File: config.mk
export PLATFORM = ihp-sg13g2
export DESIGN_NAME = cov_bist_ctrl_flat
export DESIGN_NICKNAME = d
export VERILOG_FILES = /design/src/rtl/cov_bist_ctrl_if.sv /design/src/rtl/cov_bist_ctrl.sv /design/src/flat_wrapper.sv
export SDC_FILE = /design/constraint.sdc
export NUM_CORES = 1
export LEC_CHECK = 0
export BUFFER_PORTS_ARGS = -buffer_cell sg13g2_buf_4
export CAP_MARGIN = 30
export CORE_ASPECT_RATIO = 0.9
export CORE_MARGIN = 20
export CORE_UTILIZATION = 30
export CTS_BUF_LIST = sg13g2_buf_4 sg13g2_buf_8
export CTS_CLUSTER_DIAMETER = 100
export CTS_CLUSTER_SIZE = 6
export DETAILED_ROUTE_END_ITERATION = 10
export MAX_ROUTING_LAYER = Metal4
export SLEW_MARGIN = 5
export SYNTH_ARGS = -nofsm -noshare
export SYNTH_HDL_FRONTEND = slang
export SYNTH_SLANG_ARGS = --single-unit
File: constraint.sdc
create_clock -name clk -period 1.37 [get_ports clk]
set_input_delay 0.0685 -clock clk [delete_from_list [all_inputs] [get_ports clk]]
set_output_delay 0.0685 -clock clk [all_outputs]
set_load 0.02 [all_outputs]
File: src/rtl/cov_bist_ctrl_if.sv
`default_nettype none
// ============================================================================
// Module   : cov_bist_ctrl_if
// Purpose  : Bundle between the BIST engine and its environment. It carries
//            the stimulus/response wires to the block under test and the
//            run-control/status signals.
// Revision : 1.0  initial release
// ============================================================================
interface cov_bist_ctrl_if #(
  parameter int CNT_W = 4
);
  // run control and status
  logic             start;
  logic             busy;
  logic             done;
  logic             pass;
  logic [CNT_W-1:0] test_cnt;
  logic [CNT_W-1:0] err_cnt;
  logic             fail_valid;
  logic [2:0]       fail_vec;
  // stimulus to, and response from, the block under test
  logic             a_o;
  logic             b_o;
  logic             c_o;
  logic             z_i;

  // BIST engine side
  modport master (
    input  start, z_i,
    output busy, done, pass, test_cnt, err_cnt, fail_valid, fail_vec,
    output a_o, b_o, c_o
  );

  // Environment side: requests runs, reads results, answers with z
  modport slave (
    output start, z_i,
    input  busy, done, pass, test_cnt, err_cnt, fail_valid, fail_vec,
    input  a_o, b_o, c_o
  );
endinterface
`default_nettype wire

File: src/rtl/cov_bist_ctrl.sv
`default_nettype none
// ============================================================================
// Module   : cov_bist_ctrl
// Purpose  : Exhaustive BIST engine for z = a & (b | c). Steps {a,b,c} through
//            all 8 combinations, holds each for SETTLE_CYCLES, samples z,
//            compares against the golden function and reports pass/fail,
//            error count and the first failing vector.
// Revision : 1.0  initial release
// ============================================================================
module cov_bist_ctrl #(
  parameter int SETTLE_CYCLES = 1,   // 1..15
  parameter int CNT_W         = 4    // >= 4 so the value 8 fits
) (
  input  logic            clk,
  input  logic            rst_n,
  cov_bist_ctrl_if.master bus
);

  typedef enum logic [1:0] {
    IDLE   = 2'd0,
    SETTLE = 2'd1,
    CHECK  = 2'd2,
    DONE   = 2'd3
  } state_t;

  localparam logic [3:0]       SETTLE_LAST = 4'(SETTLE_CYCLES - 1);
  localparam logic [CNT_W-1:0] CNT_MAX     = '1;
  localparam logic [CNT_W-1:0] CNT_ONE     = CNT_W'(1);

  state_t           state;
  logic [2:0]       vec;          // vector index; doubles as {a,b,c}
  logic [3:0]       settle_cnt;
  logic             busy;
  logic             done;
  logic             pass;
  logic [CNT_W-1:0] test_cnt;
  logic [CNT_W-1:0] err_cnt;
  logic             fail_valid;
  logic [2:0]       fail_vec;

  logic             expected;
  logic             mismatch;
  logic [CNT_W-1:0] err_cnt_next;

  // Golden model on the vector currently driven, and the saturating error
  // count that a CHECK edge would store.
  assign expected     = vec[2] & (vec[1] | vec[0]);
  assign mismatch     = (bus.z_i != expected);
  assign err_cnt_next = (mismatch && (err_cnt != CNT_MAX)) ? err_cnt + CNT_ONE : err_cnt;

  // Run sequencer: all results are registered so they stay stable in DONE.
  always_ff @(posedge clk or negedge rst_n) begin
    if (!rst_n) begin
      state      <= IDLE;
      vec        <= 3'b000;
      settle_cnt <= 4'd0;
      busy       <= 1'b0;
      done       <= 1'b0;
      pass       <= 1'b0;
      test_cnt   <= '0;
      err_cnt    <= '0;
      fail_valid <= 1'b0;
      fail_vec   <= 3'b000;
    end else begin
      case (state)
        // A restart from DONE behaves exactly like a start from IDLE.
        IDLE, DONE: begin
          if (bus.start) begin
            vec        <= 3'b000;
            settle_cnt <= 4'd0;
            test_cnt   <= '0;
            err_cnt    <= '0;
            fail_valid <= 1'b0;
            fail_vec   <= 3'b000;
            busy       <= 1'b1;
            done       <= 1'b0;
            pass       <= 1'b0;
            state      <= SETTLE;
          end
        end

        SETTLE: begin
          settle_cnt <= settle_cnt + 4'd1;
          if (settle_cnt == SETTLE_LAST) begin
            state <= CHECK;
          end
        end

        CHECK: begin
          if (test_cnt != CNT_MAX) begin
            test_cnt <= test_cnt + CNT_ONE;
          end
          err_cnt <= err_cnt_next;
          // Only the first mismatch is captured.
          if (mismatch && !fail_valid) begin
            fail_valid <= 1'b1;
            fail_vec   <= vec;
          end
          if (vec == 3'b111) begin
            busy  <= 1'b0;
            done  <= 1'b1;
            pass  <= (err_cnt_next == '0);
            state <= DONE;
          end else begin
            vec        <= vec + 3'd1;
            settle_cnt <= 4'd0;
            state      <= SETTLE;
          end
        end

        default: state <= IDLE;
      endcase
    end
  end

  assign bus.a_o        = vec[2];
  assign bus.b_o        = vec[1];
  assign bus.c_o        = vec[0];
  assign bus.busy       = busy;
  assign bus.done       = done;
  assign bus.pass       = pass;
  assign bus.test_cnt   = test_cnt;
  assign bus.err_cnt    = err_cnt;
  assign bus.fail_valid = fail_valid;
  assign bus.fail_vec   = fail_vec;

endmodule
`default_nettype wire
File: src/flat_wrapper.sv
// flat-port wrapper written by rule: the top's interface ports become plain ports
module cov_bist_ctrl_flat 
#(
  parameter int SETTLE_CYCLES = 1,           
  parameter int CNT_W         = 4                               
)
  (clk, rst_n, bus_start, bus_z_i, bus_busy, bus_done, bus_pass, bus_test_cnt, bus_err_cnt, bus_fail_valid, bus_fail_vec, bus_a_o, bus_b_o, bus_c_o);
  cov_bist_ctrl_if #(.CNT_W(CNT_W)) bus_i ();
  input  logic clk;
  input  logic rst_n;
  input wire logic [$bits(bus_i.start)-1:0] bus_start;
  input wire logic [$bits(bus_i.z_i)-1:0] bus_z_i;
  output wire logic [$bits(bus_i.busy)-1:0] bus_busy;
  output wire logic [$bits(bus_i.done)-1:0] bus_done;
  output wire logic [$bits(bus_i.pass)-1:0] bus_pass;
  output wire logic [$bits(bus_i.test_cnt)-1:0] bus_test_cnt;
  output wire logic [$bits(bus_i.err_cnt)-1:0] bus_err_cnt;
  output wire logic [$bits(bus_i.fail_valid)-1:0] bus_fail_valid;
  output wire logic [$bits(bus_i.fail_vec)-1:0] bus_fail_vec;
  output wire logic [$bits(bus_i.a_o)-1:0] bus_a_o;
  output wire logic [$bits(bus_i.b_o)-1:0] bus_b_o;
  output wire logic [$bits(bus_i.c_o)-1:0] bus_c_o;
  assign bus_i.start = bus_start;
  assign bus_i.z_i = bus_z_i;
  assign bus_busy = bus_i.busy;
  assign bus_done = bus_i.done;
  assign bus_pass = bus_i.pass;
  assign bus_test_cnt = bus_i.test_cnt;
  assign bus_err_cnt = bus_i.err_cnt;
  assign bus_fail_valid = bus_i.fail_valid;
  assign bus_fail_vec = bus_i.fail_vec;
  assign bus_a_o = bus_i.a_o;
  assign bus_b_o = bus_i.b_o;
  assign bus_c_o = bus_i.c_o;
  cov_bist_ctrl #(.SETTLE_CYCLES(SETTLE_CYCLES), .CNT_W(CNT_W)) u_core (.clk(clk), .rst_n(rst_n), .bus(bus_i));
endmodule
==> metrics.txt, run 1 <==
outcome finished, final reports clean; Total GRT Usage 5.22%; number of cells in the finished layout apart from fillers 175; sequential fraction of design power 60.0%; Post-route DRC 0; full die area 16400 um^2; portion of the post-synthesis area used by sequential elements 50.4%; cells along the critical path o21ai_1 -> xnor2_1 -> nand3b_1 -> mux2_1; setup violators final 0; maximum level of the CTS H-tree 2; period utilisation layout 88.7%; pin count of the biggest net entering global routing 9; Site Rows 21; highest fanout seen on the critical path 6; termination of the worst setup path u_core.bus.fail_vec[2]$_DFFE_PN0P_; reported net switching power 529 uW; critical path class register to register; sinks on the clock net 24; count of buffers added by post-CTS timing repair for setup 0; number of cells in the design after placement 170; top cell family by delay on the critical path XOR/XNOR gates; vias after detailed routing 1068; count of cells along the worst register-to-register path 4; average cell area after synthesis 16.4 um^2; number of antenna violations at the first check in global routing 0; Global Route Metal4 Usage 0%; number of global-route vias before repair 1102; Metal2 track demand over resource in global routing 9.10%; number of nets in the layout 181; setup repair after global routing missed its margin false; peak ir drop on the vdd network 0.00353 V; area of the placeable core 7350 um^2; static power due to leakage 302 nW; count of hold buffers inserted by post-cts repair 0; r2r setup slk 0.15 ns; effective utilization at floorplan 31.7%; post-detailed-route via-to-cell ratio 6.10; worst path arrival time 1.29 ns; tightest slew margin relative to the limit 88.4%; clock network fraction of design power 13.7%; yosys synthesis warning count 1; buffer type at the clock tree root sg13g2_buf_4; delay of the slowest cell on the worst path 0.30 ns; Antenna Nets Post-Route 0; Remaining Overflow, GRT 0; Least-Margin Pin Slew 0.292 ns; post-route minimum period 1.22 ns; DRC violation total after the first TritonRoute iteration 54; WL per Instance 23.6 um; cts bufs inserted 5; P_int 1.51 mW; fraction of layout instances using a drive strength above 1 14.9%; power density normalized to cell area 754 nW/um^2; class of the tightest hold or removal check input port to asynchronous set/reset pin; number of distinct library cells after synthesis 26; final wirelength 4120 um; maximum clock path buffer count 2; startpoint of the worst-slack reg-to-reg timing path u_core.vec[1]$_DFFE_PN0P_; fraction of Metal3 tracks used by global routing 6.25%; f_max 823 MHz; TritonCTS clock tree built; fraction of power consumed by combinational cells 26.2%; clock input transition at the sequential cells of the worst setup and hold paths 0.04 ns; most utilized layer in the global route result Metal2; Reg2Reg Capture Point u_core.bus.fail_vec[2]$_DFFE_PN0P_; #FFs+latches synth 24; Clk Latency, worst-skew pair 0.19 ns; I/O pin count 22; Taps Inserted 0; max-fanout violation count 0; Setup Total Neg Slack 0 ns; Final Slew Violations 0; Worst path slowest cell sg13g2_xnor2_1; weighted congestion reported at the end of routability-driven placement 0.599; wire length of the first global-routing pass 6830 um; relative area change from synthesis to final layout 15.9%; fraction of power spent switching nets 26.0%; required time at the endpoint of the critical path 1.44 ns; total count of hold-check failures in the final report 0; PortBufs 21; Buf+Inv Stages, Crit Path 0; area of the mapped netlist 2330 um^2; horizontal die dimension 133 um; ant diodes 0; 1st-pass router iterations 4; Hold Worst Slack 0.0836 ns; Die Y 124 um; startpoint class of the critical path register; Maximum Capacitance Violations 0; endpoint class of the critical path register; clk_skew 0.00376 ns; total number of cells along the worst setup path 4; half-perimeter wire length after placement 3180 um; number of resized instances in the post-cts repair step 0; number of cells produced by synthesis 142; start point of the critical path u_core.vec[1]$_DFFE_PN0P_; net count after synthesis 146
-- flip-flops by register name (all words and copies together) (netlist names) --
register               count
u_core.bus.test_cnt        4
u_core.bus.fail_vec        3
u_core.bus.err_cnt         4
u_core.state               2
u_core.settle_cnt          4
u_core.bus.busy            1
u_core.bus.done            1
u_core.bus.pass            1
u_core.vec                 3
u_core.bus.fail_valid      1
-- cells in the mapped netlist --
cell,number,share of area (%)
sg13g2_dfrbpq_1,24,50
sg13g2_nand2_1,16,5.0
sg13g2_o21ai_1,14,5.4
sg13g2_nand3_1,12,4.7
sg13g2_a21oi_1,10,3.9
sg13g2_nand4_1,7,3.3
sg13g2_inv_1,6,1.4
sg13g2_nand2b_1,6,2.3
sg13g2_nor2_1,6,1.9
sg13g2_a21o_1,5,2.7
sg13g2_and2_1,5,1.9
sg13g2_buf_1,4,1.2
sg13g2_a22oi_1,3,1.4
sg13g2_mux2_1,3,2.3
sg13g2_nor4_1,3,1.4
sg13g2_or2_1,3,1.2
sg13g2_a221oi_1,2,1.2
sg13g2_buf_2,2,0.78
sg13g2_nor2b_1,2,0.78
sg13g2_nor3_1,2,0.78
sg13g2_xnor2_1,2,1.2
sg13g2_and4_1,1,0.62
sg13g2_buf_16,1,1.9
sg13g2_buf_8,1,1.0
sg13g2_nand3b_1,1,0.54
sg13g2_xor2_1,1,0.62
-- how the worst min path moves through the flow --
stage,from,endpoint,slack (ns),cells past startpoint
after floorplan,rst_n,u_core.bus.busy$_DFFE_PN0P_,0.17,0
after global placement,rst_n,u_core.settle_cnt[2]$_DFFE_PN0P_,0.28,1
after detailed placement,u_core.bus.done$_DFFE_PN0P_,u_core.bus.done$_DFFE_PN0P_,0.28,2
after CTS,rst_n,u_core.settle_cnt[2]$_DFFE_PN0P_,0.08,1
after global routing,rst_n,u_core.settle_cnt[2]$_DFFE_PN0P_,0.07,1
final,rst_n,u_core.settle_cnt[2]$_DFFE_PN0P_,0.08,1
-- power groups by stage --
stage | registers (mW) | logic, mW | clock network, mW
finish | 1.22 | 0.535 | 0.279
global route | 1.24 | 0.598 | 0.316
CTS | 1.22 | 0.542 | 0.292
detailed placement | 1.24 | 0.543 | 0
global placement | 1.24 | 0.536 | 0
floorplan | 1.27 | 0.353 | 0
-- stage by stage --
| stage | power [mW] | instance area [um^2] | setup slack, ns | util (%) |
|---|---|---|---|---|
| global route | 2.15 | 2700 | 0.0788 | 36.8 |
| detailed placement | 1.78 | 2630 | 0.185 | 35.8 |
| CTS | 2.06 | 2700 | 0.175 | 36.8 |
| floorplan | 1.62 | 2330 | 0.194 | - |
| finish | 2.04 | 2700 | 0.155 | 36.8 |
| global placement | 1.77 | 2630 | 0.258 | 35.8 |
-- cell usage in the layout, fill, tap and decap left out --
| cell type | instances |
|---|---|
| sg13g2_nand2_1 | 16 |
| sg13g2_a22oi_1 | 3 |
| sg13g2_xnor2_1 | 2 |
| sg13g2_nor2b_1 | 2 |
| sg13g2_nand4_1 | 7 |
| sg13g2_and2_1 | 5 |
| sg13g2_inv_1 | 6 |
| sg13g2_dfrbpq_1 | 24 |
| sg13g2_buf_4 | 26 |
| sg13g2_nand3b_1 | 1 |
| sg13g2_nor3_1 | 2 |
| sg13g2_a221oi_1 | 2 |
| sg13g2_nor4_1 | 3 |
| sg13g2_nand3_1 | 12 |
| sg13g2_nand2b_1 | 6 |
| sg13g2_o21ai_1 | 14 |
| sg13g2_and4_1 | 1 |
| sg13g2_a21o_1 | 5 |
| sg13g2_nor2_1 | 6 |
| sg13g2_or2_1 | 3 |
| sg13g2_buf_1 | 15 |
| sg13g2_a21oi_1 | 10 |
| sg13g2_mux2_1 | 3 |
| sg13g2_xor2_1 | 1 |
-- routing by layer --
layer / up-vias / routed length (um)
Metal1: 589 / -
Metal2: 467 / 2140
Metal3: 12 / 1920
Metal4: 0 / 54
Metal5: - / 0
-- cell type report --
class,count,area (um^2)
Multi-Input combinational cell,104,1010
Sequential cell,24,1180
Timing Repair Buffer,36,414
Inverter,6,32.7
Fill cell,484,4650
Clock buffer,5,72.6
-- cell families (layout without fill, tap and decap cells) --
family                 count (synthesis)  after routing  share of synthesized area [%]
flip-flops                            24             24                           50.4
AND/OR/NAND/NOR                       64             64                           24.3
buffers and inverters                 14             47                           6.38
AO/OA/AOI/OAI                         34             34                           14.7
XOR/XNOR                               3              3                           1.87
multiplexers                           3              3                           2.33
No activity file was read; power rests on OpenSTA's default activity.
==> inputs of run 2 (changes only) <==
ABC_AREA = 1   (was not set)
SLEW_MARGIN = not set   (was 5)
==> run 2 against run 1 <==
  * Cell area fell by 5.4%
  * Combinational power rose by 22%
  * Hold slack got worse by 0.0062 ns
  * Die area fell by 5.4%
  * Total power rose by 10%
  * Critical path depth rose by 4
  * Fmax rose by 2.1%
  * Sequential share of layout area rose by 2.5 points
  * Wire length fell by 8.3%
  * Sequential power rose by 7%
  * Highest routed layer unchanged
==> metrics.txt, run 2 <==
library cell occupying the most area in the post-synthesis netlist sg13g2_dfrbpq_1; Buf+Inv Stages, Crit Path 3 (+3); post-route minimum period 1.19 ns (-0.0246 ns); Metal2 Routed Length 1860 um (-13%); class of the tightest hold or removal check input port to asynchronous set/reset pin; wire length of the first global-routing pass 6100 um (-11%); Site Rows 20 (-4.8%); Reg2Reg Capture Point u_core.vec[1]$_DFFE_PN0P_; setup violators final 0 (unchanged); count of buffers added by post-CTS timing repair for setup 0 (unchanged); effective utilization at floorplan 32.1% (+0.32 points); synth cell count leaders sg13g2_nand2_1, sg13g2_inv_1, sg13g2_dfrbpq_1; pin count of the biggest net entering global routing 9 (unchanged); number of antenna violations at the first check in global routing 0 (unchanged); clock input transition at the sequential cells of the worst setup and hold paths 0.04 ns (about the same); count of hold buffers inserted by post-cts repair 0 (unchanged); ant diodes 0 (unchanged); power density normalized to cell area 877 nW/um^2 (+16%); Hold Worst Slack 0.0774 ns (-0.00622 ns); Least-Margin Pin Slew 0.228 ns (-0.0633 ns); top cell family by delay on the critical path simple AND/OR/NAND/NOR gates; area of the mapped netlist 2150 um^2 (-7.8%); average cell area after synthesis 14.6 um^2 (-11%); flip-flop cell with the highest count after synthesis sg13g2_dfrbpq_1; vias after detailed routing 1008 (-5.6%); Taps Inserted 0 (unchanged); total count of hold-check failures in the final report 0 (unchanged); Remaining Overflow, GRT 0 (unchanged); worst path arrival time 1.27 ns (-0.02 ns); period utilisation layout 86.9% (-1.8 points); max-fanout violation count 0 (unchanged); horizontal die dimension 129 um (-2.8%); post-detailed-route via-to-cell ratio 5.69 (-6.7%); setup repair after global routing missed its margin false; half-perimeter wire length after placement 2990 um (-5.9%); final wirelength 3780 um (-8.3%); dominant cell by count in the synthesized netlist sg13g2_nand2_1; f_max 840 MHz (+2.1%); buffer type at the clock tree root sg13g2_buf_4; startpoint class of the critical path register; portion of the post-synthesis area used by sequential elements 54.6% (+4.2 points); r2r setup slk 0.18 ns (+0.02 ns); cts bufs inserted 5 (unchanged); most common cell after layout, fill and taps aside sg13g2_nand2_1; number of nets in the layout 183 (+1.1%); clk_skew 0.00279 ns (-0.000974 ns); cells along the critical path inv_4 -> nor2_2 -> buf_1 -> nor3_1 -> nor2_1 -> nand2_1 -> inv_1 -> o21ai_1; Total GRT Usage 5.06% (-0.16 points); relative area change from synthesis to final layout 18.9%; 1st-pass router iterations 6 (+2); Post-route DRC 0 (unchanged); maximum level of the CTS H-tree 2 (unchanged); number of cells produced by synthesis 147 (+3.5%); leading cell types in the layout, fill and taps excluded sg13g2_nand2_1, sg13g2_inv_1, sg13g2_buf_4; maximum clock path buffer count 2 (unchanged); net count after synthesis 151 (+3.4%); critical path class register to register; yosys synthesis warning count 1 (unchanged); Worst path slowest cell sg13g2_dfrbpq_1; tightest slew margin relative to the limit 90.9% (+2.5 points); Clk Latency, worst-skew pair 0.20 ns (about the same); ranking of synthesized cells by area sg13g2_dfrbpq_1, sg13g2_nand2_1, sg13g2_inv_1; PortBufs 21 (unchanged); number of resized instances in the post-cts repair step 0 (unchanged); TritonCTS clock tree built; routed wire length on Metal3 1900 um (-1.4%); peak ir drop on the vdd network 0.0123 V (+250%); delay of the slowest cell on the worst path 0.21 ns (-0.09 ns); WL per Instance 21.4 um (-9.4%); Die Y 120 um (-2.7%); count of cells along the worst register-to-register path 8 (+4); registers with the most flip-flops u_core.bus.err_cnt x4, u_core.bus.test_cnt x4, u_core.settle_cnt x4; share of the synthesized area in the top cell type 54.6% (+4.2 points); Maximum Capacitance Violations 0 (unchanged); outcome finished, final reports clean; fraction of layout instances using a drive strength above 1 17.5% (+2.7 points); area of the placeable core 6710 um^2 (-8.7%); Antenna Nets Post-Route 0 (unchanged); static power due to leakage 269 nW (-11%); total power of the final layout 2.24 mW (+10%); routed wire length on Metal4 23 um (-57%); DRC violation total after the first TritonRoute iteration 31 (-43%); number of global-route vias before repair 1049 (-4.8%); startpoint of the worst-slack reg-to-reg timing path u_core.state[1]$_DFFE_PN0P_; I/O pin count 22 (unchanged); sinks on the clock net 24 (unchanged); number of distinct library cells after synthesis 15 (-42%); #FFs+latches synth 24 (unchanged); full die area 15600 um^2 (-5.4%); weighted congestion reported at the end of routability-driven placement 0.604 (+0.70%); endpoint class of the critical path register; required time at the endpoint of the critical path 1.45 ns (about the same); Final Slew Violations 0 (unchanged); Setup Total Neg Slack 0 ns (unchanged); highest fanout seen on the critical path 7 (+1)
==> run 2: changes by cell type after synthesis, moves of 4 or more <==
| cell | before | now |
|---|---|---|
| sg13g2_inv_1 | 6 | 26 |
| sg13g2_nand2b_1 | 6 | 1 |
| sg13g2_nand3_1 | 12 | 8 |
| sg13g2_nand2_1 | 16 | 29 |
| sg13g2_buf_1 | 4 | 0 |
| sg13g2_and2_1 | 5 | 0 |
| sg13g2_nor3_1 | 2 | 6 |
| sg13g2_nand4_1 | 7 | 3 |
| sg13g2_nor2_1 | 6 | 16 |
==> run 2: logic make-up (layout without fill, tap and decap cells) <==
kind of cell | count (synthesis) | in the layout | share of synthesized area [%]
AO/OA/AOI/OAI | 26 | 26 | 11.5
buffers and inverters | 28 | 58 | 7.59
flip-flops | 24 | 24 | 54.6
AND/OR/NAND/NOR | 69 | 69 | 26.3
==> run 2: layout make-up <==
cell class	instances	area, um^2
Multi-Input combinational cell	95	813
Clock buffer	5	72.6
Timing Repair Buffer	25	334
Fill cell	441	4150
Sequential cell	24	1180
Inverter	28	163
==> run 2: worst max-delay path by stage <==
| stage | to | cells after the start | start | slack, ns |
|---|---|---|---|---|
| after floorplan | u_core.bus.fail_vec[0]$_DFFE_PN0P_ | 8 | u_core.vec[0]$_DFFE_PN0P_ | 0.36 |
| after global placement | u_core.vec[1]$_DFFE_PN0P_ | 8 | u_core.state[1]$_DFFE_PN0P_ | 0.19 |
| after detailed placement | u_core.vec[1]$_DFFE_PN0P_ | 8 | u_core.state[1]$_DFFE_PN0P_ | 0.18 |
| after CTS | u_core.vec[1]$_DFFE_PN0P_ | 8 | u_core.state[1]$_DFFE_PN0P_ | 0.17 |
| after global routing | u_core.vec[1]$_DFFE_PN0P_ | 8 | u_core.state[1]$_DFFE_PN0P_ | 0.03 |
| final | u_core.vec[1]$_DFFE_PN0P_ | 8 | u_core.state[1]$_DFFE_PN0P_ | 0.18 |
==> run 2: through the flow <==
stage               std cells  setup slack (ns)  utilization (%)  cell area [um^2]
floorplan                 147             0.357                -              2150
global placement          172             0.189             37.0              2490
detailed placement        172             0.181             37.0              2490
CTS                       177             0.169             38.1              2560
global route              177            0.0333             38.1              2560
finish                    177             0.179             38.1              2560
==> run 2: per-layer routing <==
metal / vias up / track usage [%] / share of wire, %
Metal1: 554 / - / -
Metal2: 444 / 7.73 / 49
Metal3: 10 / 6.92 / 50
Metal4: 0 / 0 / 0.61
Metal5: - / - / 0
==> run 2: power by group <==
group | total, mW | switching [mW] | internal (mW)
sequential | 1.30 | 0.0966 | 1.21
clock | 0.286 | 0.152 | 0.135
combinational | 0.655 | 0.414 | 0.241
total | 2.24 | 0.662 | 1.58
==> inputs of run 3 (changes only) <==
PLACE_DENSITY = 0.56   (was not set)
==> run 3 against run 2 <==
  * Wire length is 1.9% higher
  * Register-to-register slack hardly changed
  * Sequential cell count stayed put
  * Critical path type unchanged
  * Highest routed layer unchanged
==> metrics.txt, run 3 (synthesis results as in run 2) <==
power density normalized to cell area 878 nW/um^2 (+0.15%); registers with the most flip-flops u_core.bus.err_cnt x4, u_core.bus.test_cnt x4, u_core.settle_cnt x4; cells along the critical path nor2_1 -> nor2b_1 -> nor2b_1 -> nor2_1 -> inv_1 -> nor3_1 -> inv_1 -> o21ai_1; effective utilization at floorplan 32.1% (unchanged); area of the placeable core 6710 um^2 (unchanged); class of the tightest hold or removal check input port to asynchronous set/reset pin; worst path arrival time 1.26 ns (about the same); number of nets in the layout 184 (+0.55%); horizontal die dimension 129 um (unchanged); half-perimeter wire length after placement 3130 um (+4.8%); number of resized instances in the post-cts repair step 0 (unchanged); final wirelength 3850 um (+1.9%); leading cell types in the layout, fill and taps excluded sg13g2_nand2_1, sg13g2_inv_1, sg13g2_buf_4; cts bufs inserted 5 (unchanged); Clk Latency, worst-skew pair 0.19 ns (about the same); Total GRT Usage 5.24% (+0.18 points); post-route minimum period 1.20 ns (+0.00892 ns); Setup Total Neg Slack 0 ns (unchanged); full die area 15600 um^2 (unchanged); ant diodes 0 (unchanged); period utilisation layout 87.5% (+0.65 points); required time at the endpoint of the critical path 1.43 ns (-0.02 ns); most common cell after layout, fill and taps aside sg13g2_nand2_1; Maximum Capacitance Violations 0 (unchanged); critical path class register to register; Remaining Overflow, GRT 0 (unchanged); startpoint of the worst-slack reg-to-reg timing path u_core.vec[0]$_DFFE_PN0P_; PortBufs 21 (unchanged); post-detailed-route via-to-cell ratio 5.65 (-0.86%); DRC violation total after the first TritonRoute iteration 37 (+19%); wire length of the first global-routing pass 6370 um (+4.5%); Final Util 38.2% (+0.11 points); maximum clock path buffer count 2 (unchanged); setup violators final 0 (unchanged); startpoint class of the critical path register; number of global-route vias before repair 1071 (+2.1%); Die Y 120 um (unchanged); clock input transition at the sequential cells of the worst setup and hold paths 0.04 ns (about the same); vias after detailed routing 1005 (-0.30%); buffer type at the clock tree root sg13g2_buf_4; peak ir drop on the vdd network 0.00510 V (-58%); clk_skew 0.00333 ns (+0.000542 ns); static power due to leakage 270 nW (+0.19%); delay of the slowest cell on the worst path 0.26 ns (+0.05 ns); Worst path slowest cell sg13g2_dfrbpq_1; Final Slew Violations 0 (unchanged); I/O pin count 22 (unchanged); pin count of the biggest net entering global routing 9 (unchanged); number of cells in the design after placement 173 (+0.58%); Post-route DRC 0 (unchanged); Least-Margin Pin Slew 0.228 ns (+0.0000837 ns); number of cells in the finished layout apart from fillers 178 (+0.56%); 1st-pass router iterations 4 (-2); TritonCTS clock tree built; sinks on the clock net 24 (unchanged); setup repair after global routing missed its margin false; highest fanout seen on the critical path 7 (unchanged); endpoint class of the critical path register; relative area change from synthesis to final layout 19.2%; maximum level of the CTS H-tree 2 (unchanged); Taps Inserted 0 (unchanged); weighted congestion reported at the end of routability-driven placement 0.581 (-3.7%); tightest slew margin relative to the limit 90.9% (about the same); max-fanout violation count 0 (unchanged); f_max 834 MHz (-0.74%); outcome finished, final reports clean; count of hold buffers inserted by post-cts repair 0 (unchanged); number of antenna violations at the first check in global routing 0 (unchanged); fraction of layout instances using a drive strength above 1 17.4% (-0.098 points); Site Rows 20 (unchanged); start point of the critical path u_core.vec[0]$_DFFE_PN0P_; count of buffers added by post-CTS timing repair for setup 0 (unchanged); total count of hold-check failures in the final report 0 (unchanged); Antenna Nets Post-Route 0 (unchanged); WL per Instance 21.6 um (+1.4%)
-- run 3: cell types whose count changed in the layout (fill, tap and decap cells not counted), sizes merged --
| cell | before | now |
|---|---|---|
| buf | 30 | 31 |
-- run 3: routing by layer --
layer	up-vias	GRT usage (%)	part of all wire [%]	wire, um
Metal2	445	9.21	53	2060
Metal1	552	-	-	-
Metal4	0	0	1.1	42
Metal3	8	6.23	45	1750
Metal5	-	-	0	0
-- run 3: worst max-delay path: cells and delay by family (launching register included) --
family	cells	cell delay, ns
AOI/OAI and AO/OA	1	0.10
buffers and inverters	2	0.20
DFF	1	0.26
and+or+nand+nor	5	0.53
-- run 3: through the flow --
stage / power (mW) / cell area, um^2 / setup WS (ns) / hold slack [ns]
after detailed placement: 2.00 / 2490 / 0.176 / 0.274
after global placement: 1.99 / 2490 / 0.208 / 0.275
after CTS: 2.28 / 2570 / 0.157 / 0.0700
after floorplan: 1.71 / 2150 / 0.357 / 0.166
after global routing: 2.39 / 2570 / 0.0113 / 0.0632
final: 2.25 / 2570 / 0.171 / 0.0724
-- run 3: where the power goes --
part,total (mW),switching [mW],internal [mW]
Combinational,0.665,0.419,0.246
Clock,0.284,0.149,0.135
Sequential,1.30,0.0982,1.21
Total,2.25,0.667,1.59
-- run 3: path summary, 6_finish.rpt --
| check | endpoint | slack, ns | cells after the start |
|---|---|---|---|
| worst max-delay path | u_core.bus.fail_vec[1]$_DFFE_PN0P_ | 0.17 | 8 |
| worst min-delay path | u_core.bus.test_cnt[0]$_DFFE_PN0P_ | 0.07 | 1 |
| worst max register to register | u_core.bus.fail_vec[1]$_DFFE_PN0P_ | 0.17 | 8 |
| worst min register to register | u_core.bus.fail_vec[0]$_DFFE_PN0P_ | 0.30 | 2 |
| max in group asynchronous | u_core.settle_cnt[1]$_DFFE_PN0P_ | 1.01 | 2 |
| min in group clk | u_core.bus.busy$_DFFE_PN0P_ | 0.17 | 4 |
-- run 3: area by class of cell --
cell class,instances,area [um^2]
Multi-Input combinational cell,95,813
Timing Repair Buffer,26,341
Inverter,28,163
Fill cell,437,4150
Clock buffer,5,72.6
Sequential cell,24,1180
